This run uses the ASAP7 PDK with modified .lib files. The gates' delay, capacitance and power values were changed, so the results differ from those of the original ASAP7. The other PDK files (.lef, .gds, wire RC) are unchanged.

**src/rtl/sd_response_receiver_if.sv**
```systemverilog
// Bus between an SD controller (master) and the SPI-mode response receiver (slave).
// Carries the card DO line, the request/length, and the status/result outputs.
interface sd_response_receiver_if #(
  parameter int MAX_BITS = 40,
  parameter int LEN_W    = $clog2(MAX_BITS + 1)
);
  logic                DO;
  logic                ACTIVATE;
  logic [LEN_W-1:0]    RESP_LEN;
  logic                BUSY;
  logic                RECEIVED;
  logic                TIMEOUT;
  logic [MAX_BITS-1:0] RESPONSE;
  logic                R1_ERROR;

  modport master (
    output DO, ACTIVATE, RESP_LEN,
    input  BUSY, RECEIVED, TIMEOUT, RESPONSE, R1_ERROR
  );

  modport slave (
    input  DO, ACTIVATE, RESP_LEN,
    output BUSY, RECEIVED, TIMEOUT, RESPONSE, R1_ERROR
  );
endinterface

```
**src/rtl/sd_response_receiver.sv**
```systemverilog
// SPI-mode SD response receiver: waits for the start bit on DO, shifts in 8..MAX_BITS bits,
// then pulses RECEIVED or TIMEOUT. Define SD_RESP_R1_ERR_EN to build the R1 error flag.
module sd_response_receiver #(
  parameter int MAX_BITS       = 40,
  parameter int TIMEOUT_CYCLES = 80,
  parameter int LEN_W          = $clog2(MAX_BITS + 1)
) (
  input  logic                   CLK,
  input  logic                   RESET,
  sd_response_receiver_if.slave  bus
);
  localparam int WAIT_W = $clog2(TIMEOUT_CYCLES + 1);

  typedef enum logic [2:0] {IDLE, WAIT_START, SHIFT, DONE, TOUT} state_t;

  state_t              state_reg, state_next;
  logic [LEN_W-1:0]    len_reg;
  logic [LEN_W-1:0]    eff_len;
  logic [LEN_W-1:0]    bit_cnt_reg;
  logic [WAIT_W-1:0]   wait_cnt_reg;
  logic [MAX_BITS-1:0] response_reg;
  logic                busy, received, timeout;

  // Requested length is clamped into the supported 8..MAX_BITS window.
  always_comb begin
    eff_len = bus.RESP_LEN;
    if (bus.RESP_LEN < LEN_W'(8))
      eff_len = LEN_W'(8);
    else if (bus.RESP_LEN > LEN_W'(MAX_BITS))
      eff_len = LEN_W'(MAX_BITS);
  end

  always_ff @(posedge CLK) begin
    if (RESET)
      state_reg <= IDLE;
    else
      state_reg <= state_next;
  end

  always_comb begin
    state_next = state_reg;
    case (state_reg)
      IDLE: begin
        if (bus.ACTIVATE)
          state_next = WAIT_START;
      end
      WAIT_START: begin
        if (!bus.DO)
          state_next = SHIFT;
        else if (wait_cnt_reg == WAIT_W'(TIMEOUT_CYCLES - 1))
          state_next = TOUT;
      end
      SHIFT: begin
        // The length check happens before sampling, so the exit edge takes no extra bit.
        if (bit_cnt_reg == len_reg)
          state_next = DONE;
      end
      DONE:    state_next = IDLE;
      TOUT:    state_next = IDLE;
      default: state_next = IDLE;
    endcase
  end

  always_comb begin
    busy     = 1'b0;
    received = 1'b0;
    timeout  = 1'b0;
    case (state_reg)
      WAIT_START: busy     = 1'b1;
      SHIFT:      busy     = 1'b1;
      DONE:       received = 1'b1;
      TOUT:       timeout  = 1'b1;
      default:    ;
    endcase
  end

  always_ff @(posedge CLK) begin
    if (RESET) begin
      len_reg      <= '0;
      bit_cnt_reg  <= '0;
      wait_cnt_reg <= '0;
      response_reg <= '0;
    end else begin
      case (state_reg)
        IDLE: begin
          if (state_next == WAIT_START) begin
            len_reg      <= eff_len;
            bit_cnt_reg  <= '0;
            wait_cnt_reg <= '0;
            response_reg <= '0;
          end
        end
        WAIT_START: begin
          if (state_next == SHIFT) begin
            response_reg <= {response_reg[MAX_BITS-2:0], bus.DO};
            bit_cnt_reg  <= LEN_W'(1);
          end else if (state_next == TOUT) begin
            wait_cnt_reg <= WAIT_W'(TIMEOUT_CYCLES);
            response_reg <= '0;
          end else begin
            wait_cnt_reg <= wait_cnt_reg + WAIT_W'(1);
          end
        end
        SHIFT: begin
          if (state_next == SHIFT) begin
            response_reg <= {response_reg[MAX_BITS-2:0], bus.DO};
            bit_cnt_reg  <= bit_cnt_reg + LEN_W'(1);
          end
        end
        default: ;
      endcase
    end
  end

  assign bus.BUSY     = busy;
  assign bus.RECEIVED = received;
  assign bus.TIMEOUT  = timeout;
  assign bus.RESPONSE = response_reg;

`ifdef SD_RESP_R1_ERR_EN
  // One candidate flag per possible length; the R1 byte sits at the top of the used field.
  logic [MAX_BITS:0] r1_err_by_len;
  logic              r1_error_reg;

  genvar gi;
  for (gi = 0; gi <= MAX_BITS; gi++) begin : g_r1
    if (gi >= 8) begin : g_len
      assign r1_err_by_len[gi] = |response_reg[gi-2 -: 7];
    end else begin : g_short
      assign r1_err_by_len[gi] = 1'b0;
    end
  end

  always_ff @(posedge CLK) begin
    if (RESET)
      r1_error_reg <= 1'b0;
    else if (state_reg == IDLE && state_next == WAIT_START)
      r1_error_reg <= 1'b0;
    else if (state_reg == SHIFT && state_next == DONE)
      r1_error_reg <= r1_err_by_len[len_reg];
    else if (state_next == TOUT)
      r1_error_reg <= 1'b0;
  end

  assign bus.R1_ERROR = r1_error_reg;
`else
  assign bus.R1_ERROR = 1'b0;
`endif

endmodule

```
**src/flat_wrapper.sv**
```systemverilog
// flat-port wrapper written by rule: the top's interface ports become plain ports
module sd_response_receiver_flat 
#(
  parameter int MAX_BITS       = 40,
  parameter int TIMEOUT_CYCLES = 80,
  parameter int LEN_W          = $clog2(MAX_BITS + 1)
)
  (CLK, RESET, bus_DO, bus_ACTIVATE, bus_RESP_LEN, bus_BUSY, bus_RECEIVED, bus_TIMEOUT, bus_RESPONSE, bus_R1_ERROR);
  sd_response_receiver_if #(.MAX_BITS(MAX_BITS), .LEN_W(LEN_W)) bus_i ();
  input  logic CLK;
  input  logic RESET;
  input wire logic [$bits(bus_i.DO)-1:0] bus_DO;
  input wire logic [$bits(bus_i.ACTIVATE)-1:0] bus_ACTIVATE;
  input wire logic [$bits(bus_i.RESP_LEN)-1:0] bus_RESP_LEN;
  output wire logic [$bits(bus_i.BUSY)-1:0] bus_BUSY;
  output wire logic [$bits(bus_i.RECEIVED)-1:0] bus_RECEIVED;
  output wire logic [$bits(bus_i.TIMEOUT)-1:0] bus_TIMEOUT;
  output wire logic [$bits(bus_i.RESPONSE)-1:0] bus_RESPONSE;
  output wire logic [$bits(bus_i.R1_ERROR)-1:0] bus_R1_ERROR;
  assign bus_i.DO = bus_DO;
  assign bus_i.ACTIVATE = bus_ACTIVATE;
  assign bus_i.RESP_LEN = bus_RESP_LEN;
  assign bus_BUSY = bus_i.BUSY;
  assign bus_RECEIVED = bus_i.RECEIVED;
  assign bus_TIMEOUT = bus_i.TIMEOUT;
  assign bus_RESPONSE = bus_i.RESPONSE;
  assign bus_R1_ERROR = bus_i.R1_ERROR;
  sd_response_receiver #(.MAX_BITS(MAX_BITS), .TIMEOUT_CYCLES(TIMEOUT_CYCLES), .LEN_W(LEN_W)) u_core (.CLK(CLK), .RESET(RESET), .bus(bus_i));
endmodule
```
**config.mk**
```make
export PLATFORM = asap7
export DESIGN_NAME = sd_response_receiver_flat
export DESIGN_NICKNAME = d
export VERILOG_FILES = /design/src/rtl/sd_response_receiver_if.sv /design/src/rtl/sd_response_receiver.sv /design/src/flat_wrapper.sv
export SDC_FILE = /design/constraint.sdc
export NUM_CORES = 1
export LEC_CHECK = 0
export ABC_AREA = 1
export BC_NLDM_LIB_FILES = /design/modified/asap7sc7p5t_AO_RVT_FF_nldm_211120.lib /design/modified/asap7sc7p5t_INVBUF_RVT_FF_nldm_220122.lib /design/modified/asap7sc7p5t_OA_RVT_FF_nldm_211120.lib /design/modified/asap7sc7p5t_SIMPLE_RVT_FF_nldm_211120.lib /design/modified/asap7sc7p5t_SEQ_RVT_FF_nldm_220123.lib
export BUFFER_PORTS_ARGS = -buffer_cell BUFx2_ASAP7_75t_R
export CORE_MARGIN = 1.2
export CORE_UTILIZATION = 40
export CORNER = BC
export DETAILED_ROUTE_END_ITERATION = 6
export GPL_ROUTABILITY_DRIVEN = 0
export HOLD_SLACK_MARGIN = 15.0
export PLACE_DENSITY_LB_ADDON = 0.1
export RECOVER_POWER = 50
export REMOVE_ABC_BUFFERS = 1
export SYNTH_ARGS = -nofsm -noshare
export SYNTH_HDL_FRONTEND = slang
export SYNTH_SLANG_ARGS = --single-unit
```
**constraint.sdc**
```tcl
# times in ps, capacitances in fF
create_clock -name CLK -period 190 [get_ports CLK]
set_clock_uncertainty 10 [all_clocks]
set_input_delay 47.5 -clock CLK [delete_from_list [all_inputs] [get_ports CLK]]
set_output_delay 47.5 -clock CLK [all_outputs]
set_load 3 [all_outputs]
```
**asap7_excerpts/config.mk**
```make
# From asap7/config.mk (excerpt)
# The design's config.mk overrides what is set with ?=.
export DONT_USE_CELLS          = *x1p*_ASAP7* *xp*_ASAP7*
export DONT_USE_CELLS          += SDF* ICG*
export PLACE_DENSITY ?= 0.60
export MIN_ROUTING_LAYER       ?= M2
export MIN_CLK_ROUTING_LAYER   ?= M4
export MAX_ROUTING_LAYER       ?= M7
```
**asap7_excerpts/tech.lef**
```lef
# From asap7/lef/asap7_tech_1x_201209.lef (excerpt)
LAYER M1
  TYPE ROUTING ;
  DIRECTION VERTICAL ;
  PITCH 0.036 ;
  WIDTH 0.018 ;
END M1
LAYER M2
  TYPE ROUTING ;
  DIRECTION HORIZONTAL ;
  WIDTH 0.018 ;
  PITCH 0.045 0.036 ;
END M2
LAYER M3
  TYPE ROUTING ;
  DIRECTION VERTICAL ;
  PITCH 0.036 ;
  WIDTH 0.018 ;
END M3
LAYER M4
  TYPE ROUTING ;
  DIRECTION HORIZONTAL ;
  PITCH 0.048 ;
  WIDTH 0.024 ;
END M4
LAYER M5
  TYPE ROUTING ;
  DIRECTION VERTICAL ;
  PITCH 0.048 ;
  WIDTH 0.024 ;
END M5
LAYER M6
  TYPE ROUTING ;
  DIRECTION HORIZONTAL ;
  PITCH 0.064 ;
  WIDTH 0.032 ;
END M6
LAYER M7
  TYPE ROUTING ;
  DIRECTION VERTICAL ;
  PITCH 0.064 ;
  WIDTH 0.032 ;
  TYPE ROUTING ;
  DIRECTION VERTICAL ;
END M7
# From asap7/lef/asap7sc7p5t_28_R_1x_220121a.lef (excerpt)
SITE asap7sc7p5t
  CLASS CORE ;
  SIZE 0.054 BY 0.270 ;
END asap7sc7p5t
```
**asap7_excerpts/setRC.tcl**
```tcl
# From asap7/setRC.tcl (excerpt)
# kohm/um and fF/um, for estimates until the routed wires are extracted.
set_layer_rc -layer M2 -resistance 4.62311E-02 -capacitance 1.84542E-01
set_layer_rc -layer M3 -resistance 3.63251E-02 -capacitance 1.53955E-01
set_layer_rc -layer M4 -resistance 2.03083E-02 -capacitance 1.89434E-01
set_layer_rc -layer M5 -resistance 1.93005E-02 -capacitance 1.71593E-01
set_layer_rc -layer M6 -resistance 1.18619E-02 -capacitance 1.76146E-01
set_layer_rc -layer M7 -resistance 1.25311E-02 -capacitance 1.47030E-01
set_wire_rc -signal -resistance 3.23151E-02 -capacitance 1.73323E-01
set_wire_rc -clock -resistance 5.13971E-02 -capacitance 1.44549E-01
```
**asap7_excerpts/modified/cells.lib**
```liberty
/* Modified .lib (not the original ASAP7 values) */
/* An excerpt, not the whole library; the values are the modified ones that the flow read. It holds,
   for a selection of cell families, the type with the most instances after synthesis of the first
   run. It also covers part of the worst setup path after layout of the first run. Delay tables are
   given for some arcs of that path, cut to the rows and columns near its slews and loads. The other
   tables are samples, cut to their first index points. All files have the units and conditions of
   the first. Everything else is left out. */
/* /design/modified/asap7sc7p5t_AO_RVT_FF_nldm_211120.lib (modified) */
library (asap7sc7p5t_AO_RVT_FF_nldm_211120) {
  delay_model : table_lookup;
  capacitive_load_unit (1,ff);
  leakage_power_unit : "1pW";
  time_unit : "1ps";
  voltage_unit : "1V";
  nom_voltage : 0.77;
  lu_table_template (delay_template_7x7_x1) {
    variable_1 : input_net_transition;
    variable_2 : total_output_net_capacitance;
  }
  power_lut_template (power_template_7x7_x1) {
    variable_1 : input_transition_time;
    variable_2 : total_output_net_capacitance;
  }
  cell (AOI21x1_ASAP7_75t_R) {
    area : 0.11664;
    leakage_power () {
      value : 192.286;
    }
    pin (Y) {
      direction : output;
      function : "(!A1 * !B) + (!A2 * !B)";
      max_capacitance : 23.04;
      timing () {
        related_pin : "A1";
        timing_sense : negative_unate;
        timing_type : combinational;
        cell_rise (delay_template_7x7_x1) {
          index_1 ("5, 10, 20");
          index_2 ("0.36, 0.72");
          values ( \
            "4.35674, 5.11319", \
            "5.0431, 5.88403", \
            "5.98214, 6.95044" \
          );
        }
      }
      internal_power () {
        related_pin : "B";
        when : "(!A1 * !A2)";
        rise_power (power_template_7x7_x1) {
          index_1 ("5, 10");
          index_2 ("0.36, 0.72");
          values ( \
            "0.477456, 0.484486", \
            "0.469421, 0.473321" \
          );
        }
      }
    }
    pin (A1) {
      direction : input;
      capacitance : 1.28938;
    }
    pin (A2) {
      direction : input;
      capacitance : 1.13336;
    }
    pin (B) {
      direction : input;
      capacitance : 1.29128;
    }
  }
}
/* /design/modified/asap7sc7p5t_INVBUF_RVT_FF_nldm_220122.lib (modified) */
library (asap7sc7p5t_INVBUF_RVT_FF_nldm_211120) {
  lu_table_template (delay_template_7x7_x1) {
    variable_1 : input_net_transition;
    variable_2 : total_output_net_capacitance;
  }
  cell (BUFx2_ASAP7_75t_R) {
    area : 0.0729;
    leakage_power () {
      value : 126.989;
    }
    pin (Y) {
      direction : output;
      function : "A";
      max_capacitance : 92.16;
      timing () {
        related_pin : "A";
        timing_sense : positive_unate;
        timing_type : combinational;
        cell_rise (delay_template_7x7_x1) {
          index_1 ("5, 10");
          index_2 ("1.44, 2.88, 5.76, 11.52");
          values ( \
            "11.678, 13.7827, 17.5147, 24.5763", \
            "13.0813, 15.1805, 18.9148, 25.9751" \
          );
        }
      }
    }
    pin (A) {
      direction : input;
      capacitance : 0.467404;
    }
  }
  cell (INVx1_ASAP7_75t_R) {
    area : 0.04374;
    leakage_power () {
      value : 41.7487;
    }
    pin (Y) {
      direction : output;
      function : "!A";
      max_capacitance : 46.08;
      timing () {
        related_pin : "A";
        timing_sense : negative_unate;
        timing_type : combinational;
        cell_rise (delay_template_7x7_x1) {
          index_1 ("10, 20, 40");
          index_2 ("0.72, 1.44, 2.88");
          values ( \
            "5.42272, 7.19338, 10.3223", \
            "7.1228, 9.47477, 13.1809", \
            "9.49773, 12.6167, 17.5814" \
          );
        }
      }
    }
    pin (A) {
      direction : input;
      capacitance : 0.690553;
    }
  }
}
/* /design/modified/asap7sc7p5t_OA_RVT_FF_nldm_211120.lib (modified) */
library (asap7sc7p5t_OA_RVT_FF_nldm_211120) {
  lu_table_template (delay_template_7x7_x1) {
    variable_1 : input_net_transition;
    variable_2 : total_output_net_capacitance;
  }
  cell (OA21x2_ASAP7_75t_R) {
    area : 0.10206;
    leakage_power () {
      value : 158.647;
    }
    pin (Y) {
      direction : output;
      function : "(A1 * B) + (A2 * B)";
      max_capacitance : 92.16;
      timing () {
        related_pin : "A1";
        timing_sense : positive_unate;
        timing_type : combinational;
        cell_rise (delay_template_7x7_x1) {
          index_1 ("5, 10, 20");
          index_2 ("1.44, 2.88");
          values ( \
            "11.3617, 13.2", \
            "12.4233, 14.262", \
            "14.4588, 16.2786" \
          );
        }
      }
    }
    pin (A1) {
      direction : input;
      capacitance : 0.544154;
    }
    pin (A2) {
      direction : input;
      capacitance : 0.570671;
    }
    pin (B) {
      direction : input;
      capacitance : 0.559962;
    }
  }
}
/* /design/modified/asap7sc7p5t_SIMPLE_RVT_FF_nldm_211120.lib (modified) */
library (asap7sc7p5t_SIMPLE_RVT_FF_nldm_250407) {
  lu_table_template (delay_template_7x7) {
    variable_1 : input_net_transition;
    variable_2 : total_output_net_capacitance;
  }
  power_lut_template (power_template_7x7) {
    variable_1 : input_transition_time;
    variable_2 : total_output_net_capacitance;
  }
  cell (AND2x2_ASAP7_75t_R) {
    area : 0.08748;
    cell_leakage_power : 120.634;
    leakage_power () {
      value : 120.634;
    }
    pin (Y) {
      direction : output;
      function : "(A * B)";
      max_capacitance : 92.16;
    }
    pin (A) {
      direction : input;
      capacitance : 0.441111;
    }
    pin (B) {
      direction : input;
      capacitance : 0.450069;
    }
  }
  cell (AND3x1_ASAP7_75t_R) {
    area : 0.08748;
    pin (Y) {
      direction : output;
      function : "(A * B * C)";
      max_capacitance : 46.08;
      timing () {
        related_pin : "A";
        timing_sense : positive_unate;
        timing_type : combinational;
        cell_rise (delay_template_7x7) {
          index_1 ("5, 10, 20");
          index_2 ("0.72, 1.44, 2.88");
          values ( \
            "10.743, 12.4891, 15.4705", \
            "11.5995, 13.3358, 16.3126", \
            "13.2972, 15.0426, 18.0288" \
          );
        }
      }
    }
    pin (A) {
      direction : input;
      capacitance : 0.509591;
    }
    pin (B) {
      direction : input;
      capacitance : 0.477709;
    }
    pin (C) {
      direction : input;
      capacitance : 0.503425;
    }
  }
  cell (NAND2x1_ASAP7_75t_R) {
    area : 0.08748;
    cell_leakage_power : 151.887;
    leakage_power () {
      value : 151.887;
    }
    pin (Y) {
      direction : output;
      function : "(!A) + (!B)";
      max_capacitance : 46.08;
      timing () {
        related_pin : "A";
        timing_sense : negative_unate;
        timing_type : combinational;
        cell_rise (delay_template_7x7) {
          index_1 ("5, 10");
          index_2 ("0.72, 1.44");
          values ( \
            "6.82435, 8.58634", \
            "8.2667, 10.0392" \
          );
        }
      }
      internal_power () {
        related_pin : "B";
        rise_power (power_template_7x7) {
          index_1 ("5, 10");
          index_2 ("0.72, 1.44");
          values ( \
            "0.458416, 0.501197", \
            "0.418102, 0.455219" \
          );
        }
      }
    }
    pin (A) {
      direction : input;
      capacitance : 1.01424;
    }
    pin (B) {
      direction : input;
      capacitance : 1.01572;
    }
  }
  cell (NOR2x1_ASAP7_75t_R) {
    area : 0.08748;
    cell_leakage_power : 72.0205;
    leakage_power () {
      value : 72.0205;
    }
    pin (Y) {
      direction : output;
      function : "(!A * !B)";
      max_capacitance : 46.08;
      timing () {
        related_pin : "A";
        timing_sense : negative_unate;
        timing_type : combinational;
        cell_rise (delay_template_7x7) {
          index_1 ("5, 10");
          index_2 ("0.72, 1.44");
          values ( \
            "8.30596, 10.6185", \
            "9.79789, 12.1842" \
          );
        }
      }
    }
    pin (A) {
      direction : input;
      capacitance : 1.13302;
    }
    pin (B) {
      direction : input;
      capacitance : 1.14836;
    }
  }
  cell (OR3x1_ASAP7_75t_R) {
    area : 0.08748;
    cell_leakage_power : 119.403;
    leakage_power () {
      value : 119.403;
    }
    pin (Y) {
      direction : output;
      function : "(A) + (B) + (C)";
      max_capacitance : 46.08;
      timing () {
        related_pin : "A";
        timing_sense : positive_unate;
        timing_type : combinational;
        cell_rise (delay_template_7x7) {
          index_1 ("5, 10, 20");
          index_2 ("0.72, 1.44");
          values ( \
            "8.4877, 10.2562", \
            "9.68337, 11.4541", \
            "11.3166, 13.1128" \
          );
        }
      }
    }
    pin (A) {
      direction : input;
      capacitance : 0.614473;
    }
    pin (B) {
      direction : input;
      capacitance : 0.576396;
    }
    pin (C) {
      direction : input;
      capacitance : 0.607492;
    }
  }
  cell (TIELOx1_ASAP7_75t_R) {
    area : 0.04374;
    cell_leakage_power : 1.84583;
    leakage_power () {
      value : 1.84583;
    }
    pin (L) {
      direction : output;
      function : "0";
    }
  }
  cell (XOR2x2_ASAP7_75t_R) {
    area : 0.16038;
    cell_leakage_power : 272.856;
    leakage_power () {
      value : 272.856;
    }
    pin (Y) {
      direction : output;
      function : "(A * !B) + (!A * B)";
      max_capacitance : 92.16;
      timing () {
        related_pin : "A";
        timing_sense : non_unate;
        timing_type : combinational;
        cell_rise (delay_template_7x7) {
          index_1 ("5, 10");
          index_2 ("1.44, 2.88, 5.76");
          values ( \
            "29.808, 33.1441, 38.823", \
            "31.7015, 35.0429, 40.7206" \
          );
        }
      }
    }
    pin (A) {
      direction : input;
      capacitance : 0.985868;
    }
    pin (B) {
      direction : input;
      capacitance : 1.07092;
    }
  }
}
/* /design/modified/asap7sc7p5t_SEQ_RVT_FF_nldm_220123.lib (modified) */
library (asap7sc7p5t_SEQ_RVT_FF_nldm_220123) {
  lu_table_template (delay_template_7x7) {
    variable_1 : input_net_transition;
    variable_2 : total_output_net_capacitance;
  }
  power_lut_template (passive_power_template_7x1) {
    variable_1 : input_transition_time;
  }
  cell (DFFHQNx1_ASAP7_75t_R) {
    area : 0.2916;
    leakage_power () {
      value : 189.879;
    }
    pin (QN) {
      direction : output;
      function : "IQN";
      max_capacitance : 46.08;
      timing () {
        related_pin : "CLK";
        timing_sense : non_unate;
        timing_type : rising_edge;
        cell_fall (delay_template_7x7) {
          index_1 ("10, 20");
          index_2 ("2.88, 5.76");
          values ( \
            "28.8737, 34.8092", \
            "30.6893, 36.6268" \
          );
        }
      }
    }
    pin (CLK) {
      direction : input;
      capacitance : 0.428048;
      internal_power () {
        when : "(!D * !QN)";
        fall_power (passive_power_template_7x1) {
          index_1 ("5, 10");
          values ( \
            "0.897824, 0.890577" \
          );
        }
      }
    }
    pin (D) {
      direction : input;
      capacitance : 0.509507;
    }
    ff (IQN,IQNN) {
      clocked_on : "CLK";
      next_state : "!D";
    }
  }
}
```
The following results are with the modified .lib, not the original.
Use of the excerpt's cells after synthesis of the first run
Instances and area
  AOI21x1: number 75, area of all instances 8.748 um2
  INVx1: number 72, area of all instances 3.149 um2
  DFFHQNx1: number 62, area of all instances 18.079 um2
  NAND2x1: number 44, area of all instances 3.849 um2
  AND2x2: number 25, area of all instances 2.187 um2
  BUFx2: number 15, area of all instances 1.094 um2
  AND3x1: number 14, area of all instances 1.225 um2
  OA21x2: number 7, area of all instances 0.714 um2
  NOR2x1: number 4, area of all instances 0.350 um2
  XOR2x2: number 1, area of all instances 0.160 um2
  OR3x1: number 1, area of all instances 0.087 um2
  TIELOx1: number 1, area of all instances 0.044 um2
  types not in the excerpt (14): number 85, area of all instances 10.031 um2
  all cells: number 406, area of all instances 49.718 um2

Slew, load and delay along the final worst setup path of the first run
Loads are pin plus wire capacitance. Wire resistance can move a delay away from a plain table lookup.
Launch
  kind: register to output
  launch clock arrival: 39.7 ps
Arcs
  DFFHQNx1: timing arc CLK to QN, transitions rise to fall, input wire delay 0.0 ps, input transition 13.5 ps, fanout 3, load 2.98 fF, cell delay 29.6 ps
  INVx1: timing arc A to Y, transitions fall to rise, input wire delay 0.4 ps, input transition 17.4 ps, fanout 2, load 1.22 fF, cell delay 8.2 ps
  BUFx2: timing arc A to Y, transitions rise to rise, input wire delay 0.1 ps, input transition 9.8 ps, fanout 1, load 0.80 fF, cell delay 12.1 ps
  BUFx2: timing arc A to Y, transitions rise to rise, input wire delay 0.1 ps, input transition 5.2 ps, fanout 2, load 1.25 fF, cell delay 11.4 ps
  AND3x1: timing arc A to Y, transitions rise to rise, input wire delay 0.1 ps, input transition 6.4 ps, fanout 1, load 0.57 fF, cell delay 10.6 ps
  BUFx2: timing arc A to Y, transitions rise to rise, input wire delay 0.0 ps, input transition 5.5 ps, fanout 1, load 3.25 fF, cell delay 14.3 ps
End of the path
  data arrival time: 126.8 ps
  required time: 132.5 ps
  setup slack: 5.7 ps

The following results are with the modified .lib, not the original.
==> results of run 1 <==
==> per-layer routing <==
| metal | vias up | global-route usage (%) |
|---|---|---|
| M1 | 1411 | - |
| M2 | 1796 | 13.5 |
| M3 | 101 | 11.8 |
| M4 | 38 | 2.08 |
| M5 | 0 | 2.63 |
| M6 | 0 | 0 |
| M7 | - | 0 |
==> critical path: cells and delay by family, from the launching register on <==
kind / cells / cell delay, ps
buffers and inverters: 4 / 46
DFF: 1 / 30
and+or+nand+nor: 1 / 11
==> area by class of cell <==
cell class / count / area (um2)
Sequential cell: 62 / 18.1
Clock buffer: 12 / 1.59
Timing Repair Buffer: 73 / 5.89
Tie cell: 1 / 0.0437
Clock inverter: 3 / 0.175
Multi-Input combinational cell: 241 / 25.8
Tap cell: 80 / 2.33
Fill cell: 614 / 62.4
Inverter: 75 / 3.31
==> logic make-up (layout without fill, tap and decap cells) <==
group / after synthesis / count (layout)
compound gates: 123 / 123
xor+xnor: 1 / 1
buf+inv: 102 / 163
flops: 62 / 62
other cells: 1 / 1
simple gates: 117 / 117
==> synth_stat cells, types with 2 or more instances <==
| cell | count |
|---|---|
| AOI21x1 | 75 |
| INVx1 | 72 |
| DFFHQNx1 | 62 |
| NAND2x1 | 44 |
| AO21x1 | 31 |
| AND2x2 | 25 |
| NAND3x1 | 24 |
| BUFx2 | 15 |
| AND3x1 | 14 |
| OA21x2 | 7 |
| BUFx3 | 5 |
| BUFx6f | 5 |
| AO32x1 | 4 |
| NOR2x1 | 4 |
| AND4x1 | 3 |
| INVx2 | 3 |
| AOI22x1 | 2 |
| BUFx4f | 2 |
| OAI21x1 | 2 |
==> power by group through the flow <==
stage | Combinational (mW) | Sequential (mW) | Clock (mW)
2_1_floorplan | 0.300 | 0.710 | 0
3_3_place_gp | 0.401 | 0.712 | 0
3_5_place_dp | 0.403 | 0.711 | 0
4_1_cts | 0.410 | 0.692 | 0.497
5_1_grt | 0.432 | 0.692 | 0.512
6_report | 0.412 | 0.691 | 0.490
==> worst max-delay path by stage <==
stage	slack, ps	cells past startpoint	start	endpoint
6_report	6	5	u_core.state_reg[0]	bus_RECEIVED
5_1_grt	0.1	6	u_core.state_reg[0]	bus_BUSY
4_1_cts	1	6	u_core.state_reg[0]	bus_BUSY
3_5_place_dp	10	7	bus_ACTIVATE	u_core.bus.RESPONSE[14]
3_3_place_gp	12	8	bus_DO	u_core.bus.RESPONSE[31]
2_1_floorplan	-94	6	bus_DO	u_core.bus.RESPONSE[10]
==> timing repair <==
item	in CTS	in global routing
setup endpoints to repair	1	1
endpoints found under the hold margin	4	0
gates resized for setup	1	0
setup buffers	2	5
hold buffers	4	0
==> key figures, run 1 <==
Timing
  – Minimum clock period: ~180 ps
  – Setup TNS: 0 ps
  – Setup slack after layout: 5.68 ps
  – Tcrit/Tclk final: 97.0%
  – Fin Hold WS: around 18 ps
  – Final setup violating endpoints: 0
  – Rel. slew slack: 75.3%
  – Final Hold Fails: 0
  – Max Slew Vio Count: 0
  – RSZ-0062 raised after global routing: false
  – Least-Margin Pin Slew: 79.0 ps
  – Maximum clock frequency: 5430 MHz

Route
  – Routed vias: 3346
  – M3 routed wirelength: 412 um
  – Detailed Routing Iterations Pass 1: 4
  – Routed length on M4: 56 um
  – Drt wl/cell: roughly 1.6 um
  – DRT iter0 DRCs: between 50 and 60
  – DRC Markers: 0
  – Number of vias per cell: roughly 6
  – Antenna Nets Post-Route: 0
  – Routed length on M2: 376 um
  – Top sig layer: M5
  – Total wire length: around 880 um

Cells and area
  – Syn-to-layout area delta: 15.0%
  – Nets@finish: 473
  – Most common cell after layout, fill and taps aside: AOI21x1
  – Final core utilization: 47.8%
  – Ant diodes: 0
  – Max reg flops: 40
  – Share of cells above drive strength 1: 27.0%
  – Most frequent cells in the layout: 75 x AOI21x1, 73 x INVx1, 62 x DFFHQNx1
  – Non-Filler Instances: around 550
  – Finished Cell Area: 57.2 um2

Setup path
  – CP cell instances: INVx1 -> BUFx2 -> BUFx2 -> AND3x1 -> BUFx2
  – Reg2reg end: u_core.bus.RESPONSE[37]
  – Most frequent CP cell: BUFx2
  – Critical path fanouts, max: 3
  – Worst stage delay on the critical path: 30 ps
  – Worst setup SP type: flop
  – RR Startpoint: u_core.state_reg[0]
  – Crit path DAT: between 100 and 150 ps
  – Critical setup path kind: flop to output pin
  – Req. time, crit path: roughly 130 ps
  – Worst Reg2Reg Path Length in Cells: 10
  – Slowest CP cell: DFFHQNx1
  – FF-to-FF setup slack: approximately 12 ps
  – Worst setup EP type: output pin

Die
  – Die ar.: 184 um2
  – Initial core utilization: 41.6%
  – Io pins: 54
  – Die height: 13.5 um
  – Rows: 40
  – CORE AREA: 120 um2
  – Die Wd: 13.5 um

Power
  – Pleak: ~57 nW
  – Worst VDD drop: 11.1 mV
  – Switching share of power: ~26%
  – Sequential Power Share: 43.4%
  – Comb pwr share: about a quarter
  – Clock power frac: a little under a third
  – Final total power: 1.59 mW
  – PD cells: around 28000 nW/um2
  – Switching power total: 0.408 mW
  – Internal power: 1.19 mW

Global routing
  – Global-route wire length before repair: around 1400 um
  – Vias in the first global route: 3117
  – Largest net degree at the start of global routing: 25
  – GR Overflow Total: 0
  – Total GRT Usage: under 10%

Synthesis
  – Prevailing post-synth register cell: DFFHQNx1
  – Post-synthesis simple-gate area fraction: about a quarter
  – Xor and xnor area share after synthesis: 0.323%
  – Synth Register Bits: 62
  – Library cells used by synthesis: 26
  – Largest family of logic cells by synthesized area: compound AO/OA/AOI/OAI gates
  – Mapped Avg Cell Area: around 0.12 um2
  – Synth async-reset ratio: 0%
  – Mapped cell area: 49.7 um2
  – Synth top area cells: DFFHQNx1 36%, AOI21x1 18%, NAND2x1 7.7%, NAND3x1 7.7%, INVx1 6.3%
  – Dominant cell type by area after synthesis: DFFHQNx1
  – Ys Warns: 1
  – Post-synthesis adder-cell area fraction: 0%
  – Post-synthesis cell count: 406
  – Top-area cell type share of the netlist area: about 36%
  – Sequential element share of the synthesized area: 36.4%
  – Compound-gate portion of the synthesized area: 27.0%

Hold path
  – Hold Crit Class: input port to flop
  – Worst hold path stage count: 3
  – Min-delay src: bus_RESP_LEN[5]
  – Worst Hold End: u_core.len_reg[4]

Clock tree
  – CTS Sinks: 62
  – Clk pin slew, worst setup/hold paths: 14 ps
  – Clock Path Buffers: 2
  – CTS tree: built
  – Skew-Pair Late Insertion Delay: between 30 and 40 ps
  – H-tree levels: 3
  – CTS Buf Count: 9
  – Root Driver: BUFx4

Placement
  – Detailed placement HPWL: between 600 and 700 um
  – Cell count after placement: roughly 520
  – DP Area: 54.6 um2
  – Place WS: roughly 10 ps
  – Port Buffers: 52

Run
  – Max-cap violations: 0

Outcome
  – Run status: finished, final reports clean
No activity file was read; power rests on OpenSTA's default activity.
==> run 2: changes to the inputs <==
- CORE_UTILIZATION: 40 -> 58
The following results are with the modified .lib, not the original.
==> run 2 against run 1 <==
Critical path depth unchanged. Sequential cell count unchanged. Setup slack better by 1.7 ps. Fmax up 0.93%. Clock power down 42%. Combinational power down 2%. Sequential share of layout area up 0.81 points. Power down 14%. Register-to-register slack better by 11 ps. First-iteration DRC count up 58%. Critical endpoint is now bus_BUSY. Highest routed layer unchanged.
==> key figures, run 2 (synthesis results as in run 1) <==
Die
  – Rows: 33 (-18%)
  – CORE AREA: 81.8 um2 (-32%)
  – Io pins: 54 (unchanged)
  – Die height: 11.7 um (-14%)
  – Die Wd: 11.7 um (-14%)
  – Die ar.: 136 um2 (-26%)
  – Initial core utilization: 60.8% (+19 points)

Timing
  – RSZ-0062 raised after global routing: false
  – Rel. slew slack: 78.2% (+2.8 points)
  – Tcrit/Tclk final: 96.1% (-0.89 points)
  – Final Hold Fails: 0 (unchanged)
  – Max Slew Vio Count: 0 (unchanged)
  – Least-Margin Pin Slew: 69.9 ps (-9.06 ps)
  – Setup slack after layout: 7.38 ps (+1.70 ps)
  – Minimum clock period: 183 ps (-1.70 ps)
  – Maximum clock frequency: 5480 MHz (+0.93%)
  – Final setup violating endpoints: 0 (unchanged)

Cells and area
  – Nets@finish: 471 (-0.42%)
  – Max reg flops: 40 (unchanged)
  – Syn-to-layout area delta: 12.2%
  – Non-Filler Instances: 529 (-3.3%)
  – Share of cells above drive strength 1: 26.6% (-0.41 points)
  – Finished Cell Area: 55.8 um2 (-2.5%)
  – Most common cell after layout, fill and taps aside: AOI21x1
  – Ant diodes: 0 (unchanged)
  – Most frequent cells in the layout: 75 x AOI21x1, 71 x INVx1, 70 x BUFx2

Route
  – Antenna Nets Post-Route: 0 (unchanged)
  – Detailed Routing Iterations Pass 1: 2 (-2)
  – Routed vias: 3349 (+0.090%)
  – DRC Markers: 0 (unchanged)
  – Routed length on M2: 344 um (-8.5%)
  – Number of vias per cell: 6.33 (+3.5%)
  – Routed length on M4: 56 um (unchanged)
  – Drt wl/cell: 1.54 um (-4.1%)
  – Total wire length: 815 um (-7.3%)
  – DRT iter0 DRCs: 84 (+58%)
  – M3 routed wirelength: 385 um (-6.6%)

Clock tree
  – CTS tree: built
  – H-tree levels: 3 (unchanged)
  – Root Driver: BUFx2
  – Clock Path Buffers: 2 (unchanged)
  – CTS Buf Count: 9 (unchanged)
  – Clk pin slew, worst setup/hold paths: 18 ps (+4 ps)
  – Skew-Pair Late Insertion Delay: 37 ps (-2 ps)
  – CTS Sinks: 62 (unchanged)

Hold path
  – Hold Crit Class: flop to flop
  – Worst hold path stage count: 1 (-2)

Global routing
  – Vias in the first global route: 3220 (+3.3%)
  – Global-route wire length before repair: 1410 um (-2.7%)
  – GR Overflow Total: 0 (unchanged)
  – Largest net degree at the start of global routing: 30 (+20%)
  – Total GRT Usage: 7.73% (+1.6 points)

Placement
  – Cell count after placement: 510 (-2.1%)
  – DP Area: 54.4 um2 (-0.37%)
  – Detailed placement HPWL: 595 um (-3.2%)
  – Port Buffers: 52 (unchanged)
  – Place WS: 16.1 ps (+5.77 ps)

Setup path
  – Worst setup SP type: flop
  – Critical setup path kind: flop to output pin
  – Worst setup EP type: output pin
  – Critical path fanouts, max: 8 (+5)
  – Worst Reg2Reg Path Length in Cells: 7 (-3)
  – Req. time, crit path: 133 ps (about the same)
  – Crit path DAT: 125 ps (-2 ps)

Power
  – Worst VDD drop: 6.42 mV (-42%)
  – Final total power: 1.38 mW (-14%)
  – PD cells: 24700 nW/um2 (-11%)
  – Pleak: 54.9 nW (-3.0%)

Outcome
  – Run status: finished, final reports clean

Run
  – Max-cap violations: 0 (unchanged)
run 2: final timing paths:
path | from | to | slack (ps)
worst max-delay path | u_core.state_reg[0] | bus_BUSY | 7
worst max register to register | u_core.state_reg[1] | u_core.bus.RESPONSE[33] | 23
worst min-delay path | u_core.wait_cnt_reg[5] | u_core.wait_cnt_reg[5] | 18
worst min register to register | u_core.wait_cnt_reg[5] | u_core.wait_cnt_reg[5] | 18
run 2: timing repair:
action | CTS | global route
endpoints found under the setup margin | 1 | 1
cloned | 0 | 0
gates resized for setup | 0 | 4
hold buffers | 4 | 0
setup buffers | 1 | 1
hold endpoints to repair | 4 | 0
pin swaps | 0 | 0
run 2: layout make-up:
cell class,count,area (um2)
tie cells,1,0.0437
fillers,473,26.0
clock buffers,11,0.846
multi-input cells,241,25.8
well taps,66,1.92
clock inverters,2,0.131
repair buffers,71,5.63
flip-flops and latches,62,18.1
inverters,75,3.34
run 2: critical path, cell delays in order (launching register included):
cell and delay, ps:
DFFHQNx1 32, AND3x4 19, INVx2 8, AND2x4 10, INVx1 4, BUFx3 13
run 2: stage by stage:
step           setup TNS [ps]  hold slack [ps]  util [%]
6_report                    0             17.8      68.2
2_1_floorplan           -3039             17.1         -
3_3_place_gp                0             17.8      66.5
3_5_place_dp                0             17.6      66.5
5_1_grt                     0             16.3      68.2
4_1_cts                     0             18.0      68.1
run 2: where the power goes:
part	leakage, nW	switching [mW]	internal (mW)
sequential	12.8	0.0145	0.674
combinational	41.2	0.231	0.174
clock	0.866	0.149	0.133
run 2: layer usage:
metal / share of wire [%] / track usage, %
M6: 0 / 0
M7: 0 / 0
M5: 3.6 / 2.70
M3: 47 / 14.9
M4: 6.9 / 2.32
M2: 42 / 17.7
==> run 3: changes to the inputs <==
- ABC_AREA: 1 -> default
- CORE_UTILIZATION: 58 -> 57
- clock period: 190 -> 170 ps (I/O delays scaled with it)
The following results are with the modified .lib, not the original.
==> run 3 against run 2 <==
Sequential share of layout area down 0.65 points. The run now ends with negative setup slack unresolved. Power increased by 21%. Worst hold slack improved by 0.32 ps. Largest cell class unchanged. Critical path type unchanged. Register-to-register slack worse by 32 ps.
==> key figures, run 3 <==
Die
  – Die height: 11.4 um (-2.4%)
  – Die ar.: 129 um2 (-4.8%)
  – Io pins: 54 (unchanged)
  – Die Wd: 11.4 um (-2.4%)
  – Rows: 32 (-3.0%)
  – CORE AREA: 77.0 um2 (-5.9%)
  – Initial core utilization: 59.6% (-1.2 points)

Global routing
  – Total GRT Usage: 7.99% (+0.27 points)
  – GR Overflow Total: 0 (unchanged)
  – Largest net degree at the start of global routing: 50 (+67%)
  – Vias in the first global route: 3111 (-3.4%)
  – Global-route wire length before repair: 1350 um (-4.3%)

Timing
  – Rel. slew slack: 80.1% (+1.9 points)
  – Setup slack after layout: -9.53 ps (-16.9 ps)
  – Tcrit/Tclk final: 106%
  – Final Hold Fails: 0 (unchanged)
  – Least-Margin Pin Slew: 63.8 ps (-6.10 ps)
  – Final setup violating endpoints: 33 (+33)
  – Maximum clock frequency: approximately 5600 MHz
  – Max Slew Vio Count: 0 (unchanged)
  – Minimum clock period: between 150 and 200 ps
  – Setup TNS: -229 ps (-229 ps)
  – RSZ-0062 raised after global routing: true

Cells and area
  – Area of the multi-input gates: 22.9 um2 (-11%)
  – Share of cells above drive strength 1: 39.0% (+12 points)
  – Nets@finish: 461 (-2.1%)
  – Fillers: 412 (-13%)
  – Finished Cell Area: 57.0 um2 (+2.2%)
  – Non-Filler Instances: 520 (-1.7%)
  – Syn-to-layout area delta: 24.2%
  – Most common cell after layout, fill and taps aside: BUFx2
  – FF+latch area: 18.1 um2 (+0.16%)
  – Max reg flops: 40 (unchanged)
  – Ant diodes: 0 (unchanged)
  – Most frequent cells in the layout: 67 x BUFx2, 60 x DFFHQNx1, 59 x INVx1

Run
  – Max-cap violations: 0 (unchanged)

Synthesis
  – Sequential element share of the synthesized area: 39.4% (+3.0 points)
  – Most frequent cell after synthesis: DFFHQNx1
  – Top-area cell type share of the netlist area: 39.4% (+3.0 points)
  – Dominant cell type by area after synthesis: DFFHQNx1
  – Ys Warns: 1 (unchanged)
  – Synth top area cells: DFFHQNx1 39%, OAI21x1 11%, OR4x1 9.8%, OR2x2 8.2%, INVx1 5.8%
  – Synth async-reset ratio: 0% (unchanged)
  – Library cells used by synthesis: 29 (+12%)
  – Prevailing post-synth register cell: DFFHQNx1
  – Post-synthesis cell count: 372 (-8.4%)
  – Synth cell count leaders: 62 x DFFHQNx1, 61 x INVx1, 45 x OAI21x1
  – Mapped cell area: 45.9 um2 (-7.7%)
  – Synth Register Bits: 62 (unchanged)
  – Mapped Avg Cell Area: 0.123 um2 (+0.75%)

Route
  – Total wire length: 876 um (+7.5%)
  – DRT iter0 DRCs: 72 (-14%)
  – M3 routed wirelength: 434 um (+13%)
  – Drt wl/cell: 1.68 um (+9.3%)
  – DRC Markers: 0 (unchanged)
  – Antenna Nets Post-Route: 0 (unchanged)
  – Routed length on M2: 328 um (-4.7%)
  – Routed length on M4: 82 um (+46%)
  – Detailed Routing Iterations Pass 1: 3 (+1)
  – Number of vias per cell: 6.54 (+3.3%)
  – Routed vias: 3401 (+1.6%)

Outcome
  – Run status: complete, but fails checks
  – Failing checks: negative setup slack

Setup path
  – Worst setup SP type: flop
  – Critical setup path kind: flop to output pin
  – Critical path origin: u_core.state_reg[0]
  – Critical path fanouts, max: 5 (-3)
  – RR Startpoint: u_core.state_reg[0]
  – Req. time, crit path: 118 ps (-15 ps)
  – Worst setup EP type: output pin
  – Crit path DAT: 127 ps (+2 ps)

Clock tree
  – H-tree levels: 3 (unchanged)
  – CTS Buf Count: 9 (unchanged)
  – Clk pin slew, worst setup/hold paths: 20 ps (+2 ps)
  – Skew-Pair Late Insertion Delay: 39 ps (about the same)
  – Clock Path Buffers: 2 (unchanged)
  – Root Driver: BUFx2
  – CTS tree: built
  – CTS Sinks: 62 (unchanged)

Power
  – Switching power total: 0.317 mW (-20%)
  – Final total power: 1.66 mW (+21%)
  – PD cells: 29100 nW/um2 (+18%)
  – Comb pwr share: 17.5% (-12 points)
  – Worst VDD drop: 11.0 mV (+72%)
  – Clock power frac: 40.7% (+20 points)
  – Internal power: 1.34 mW (+37%)
  – Switching share of power: 19.1% (-9.6 points)
  – Sequential Power Share: 41.8% (-8.3 points)
  – Pleak: 57.0 nW (+3.8%)

Placement
  – Detailed placement HPWL: 551 um (-7.4%)
  – DP Area: 51.5 um2 (-5.3%)
  – Cell count after placement: 479 (-6.1%)
  – Place WS: 9.29 ps (-6.82 ps)
  – Port Buffers: 52 (unchanged)

Hold path
  – Min-delay src: u_core.wait_cnt_reg[0]
  – Hold Crit Class: flop to flop
-- run 3: cell types whose count changed after synthesis, moves of 6 or more --
cell	change
AOI21x1	-71
OR4x1	+44
OAI21x1	+43
OR2x2	+43
NAND2x1	-33
AO21x1	-25
NAND3x1	-24
AND2x2	-20
INVx1	-11
OR3x1	+8
BUFx2	+6
XNOR2x1	+6
-- run 3: metrics by stage --
stage,utilization (%),hold slack [ps]
detailed placement,66.9,18.0
CTS,71.5,15.7
finish,74.1,18.2
global placement,66.9,17.8
global route,74.1,17.8
floorplan,-,16.6
-- run 3: final timing paths --
kind | to | slack [ps] | cells after the start
worst max register to register | u_core.bus.RESPONSE[9] | -9 | 9
worst min-delay path | u_core.wait_cnt_reg[0] | 18 | 1
worst max-delay path | bus_BUSY | -10 | 4
worst min register to register | u_core.wait_cnt_reg[0] | 18 | 1
-- run 3: per-layer routing --
| metal | part of all wire, % | GRT usage, % |
|---|---|---|
| M6 | 0 | 0 |
| M7 | 0 | 0 |
| M3 | 50 | 15.8 |
| M5 | 3.3 | 3.09 |
| M2 | 37 | 17.1 |
| M4 | 9.4 | 3.05 |
-- run 3: kinds of logic after synthesis --
| kind of cell | synth area share (%) |
|---|---|
| DFF | 39.4 |
| xor gates and xnor gates | 3.72 |
| buffers and inverters | 10.9 |
| other | 0.0953 |
| and+or+nand+nor | 28.6 |
| AOI/OAI and AO/OA | 17.3 |
-- run 3: area by class of cell --
type	count	share of cell area, %
multi-input combinational	219	40.2
sequential	62	31.8
timing repair buffer	97	16.0
inverter	61	4.76
clock buffer	13	3.58
tap	64	3.27
clock inverter	3	0.332
tie	1	0.0767
-- run 3: power groups by stage --
stage	Clock, mW	Combinational [mW]	Sequential [mW]
floorplan	0	0.124	0.722
detailed placement	0	0.199	0.722
global route	0.694	0.298	0.694
CTS	0.675	0.222	0.694
global placement	0	0.199	0.722
finish	0.677	0.291	0.694
-- run 3: what timing repair did --
action / in CTS / in global routing
cloned: 0 / 6
pin swaps: 0 / 3
setup endpoints to repair: 3 / 42
gates resized for setup: 12 / 17
hold buffers: 7 / 1
setup buffers: 5 / 6
hold endpoints to repair: 5 / 1
-- run 3: worst max-delay path: stages (launching register included) --
cell	delay (ps)
DFFHQNx2	35
XOR2x1	27
NAND2x1	8
INVx1	5
BUFx3	13
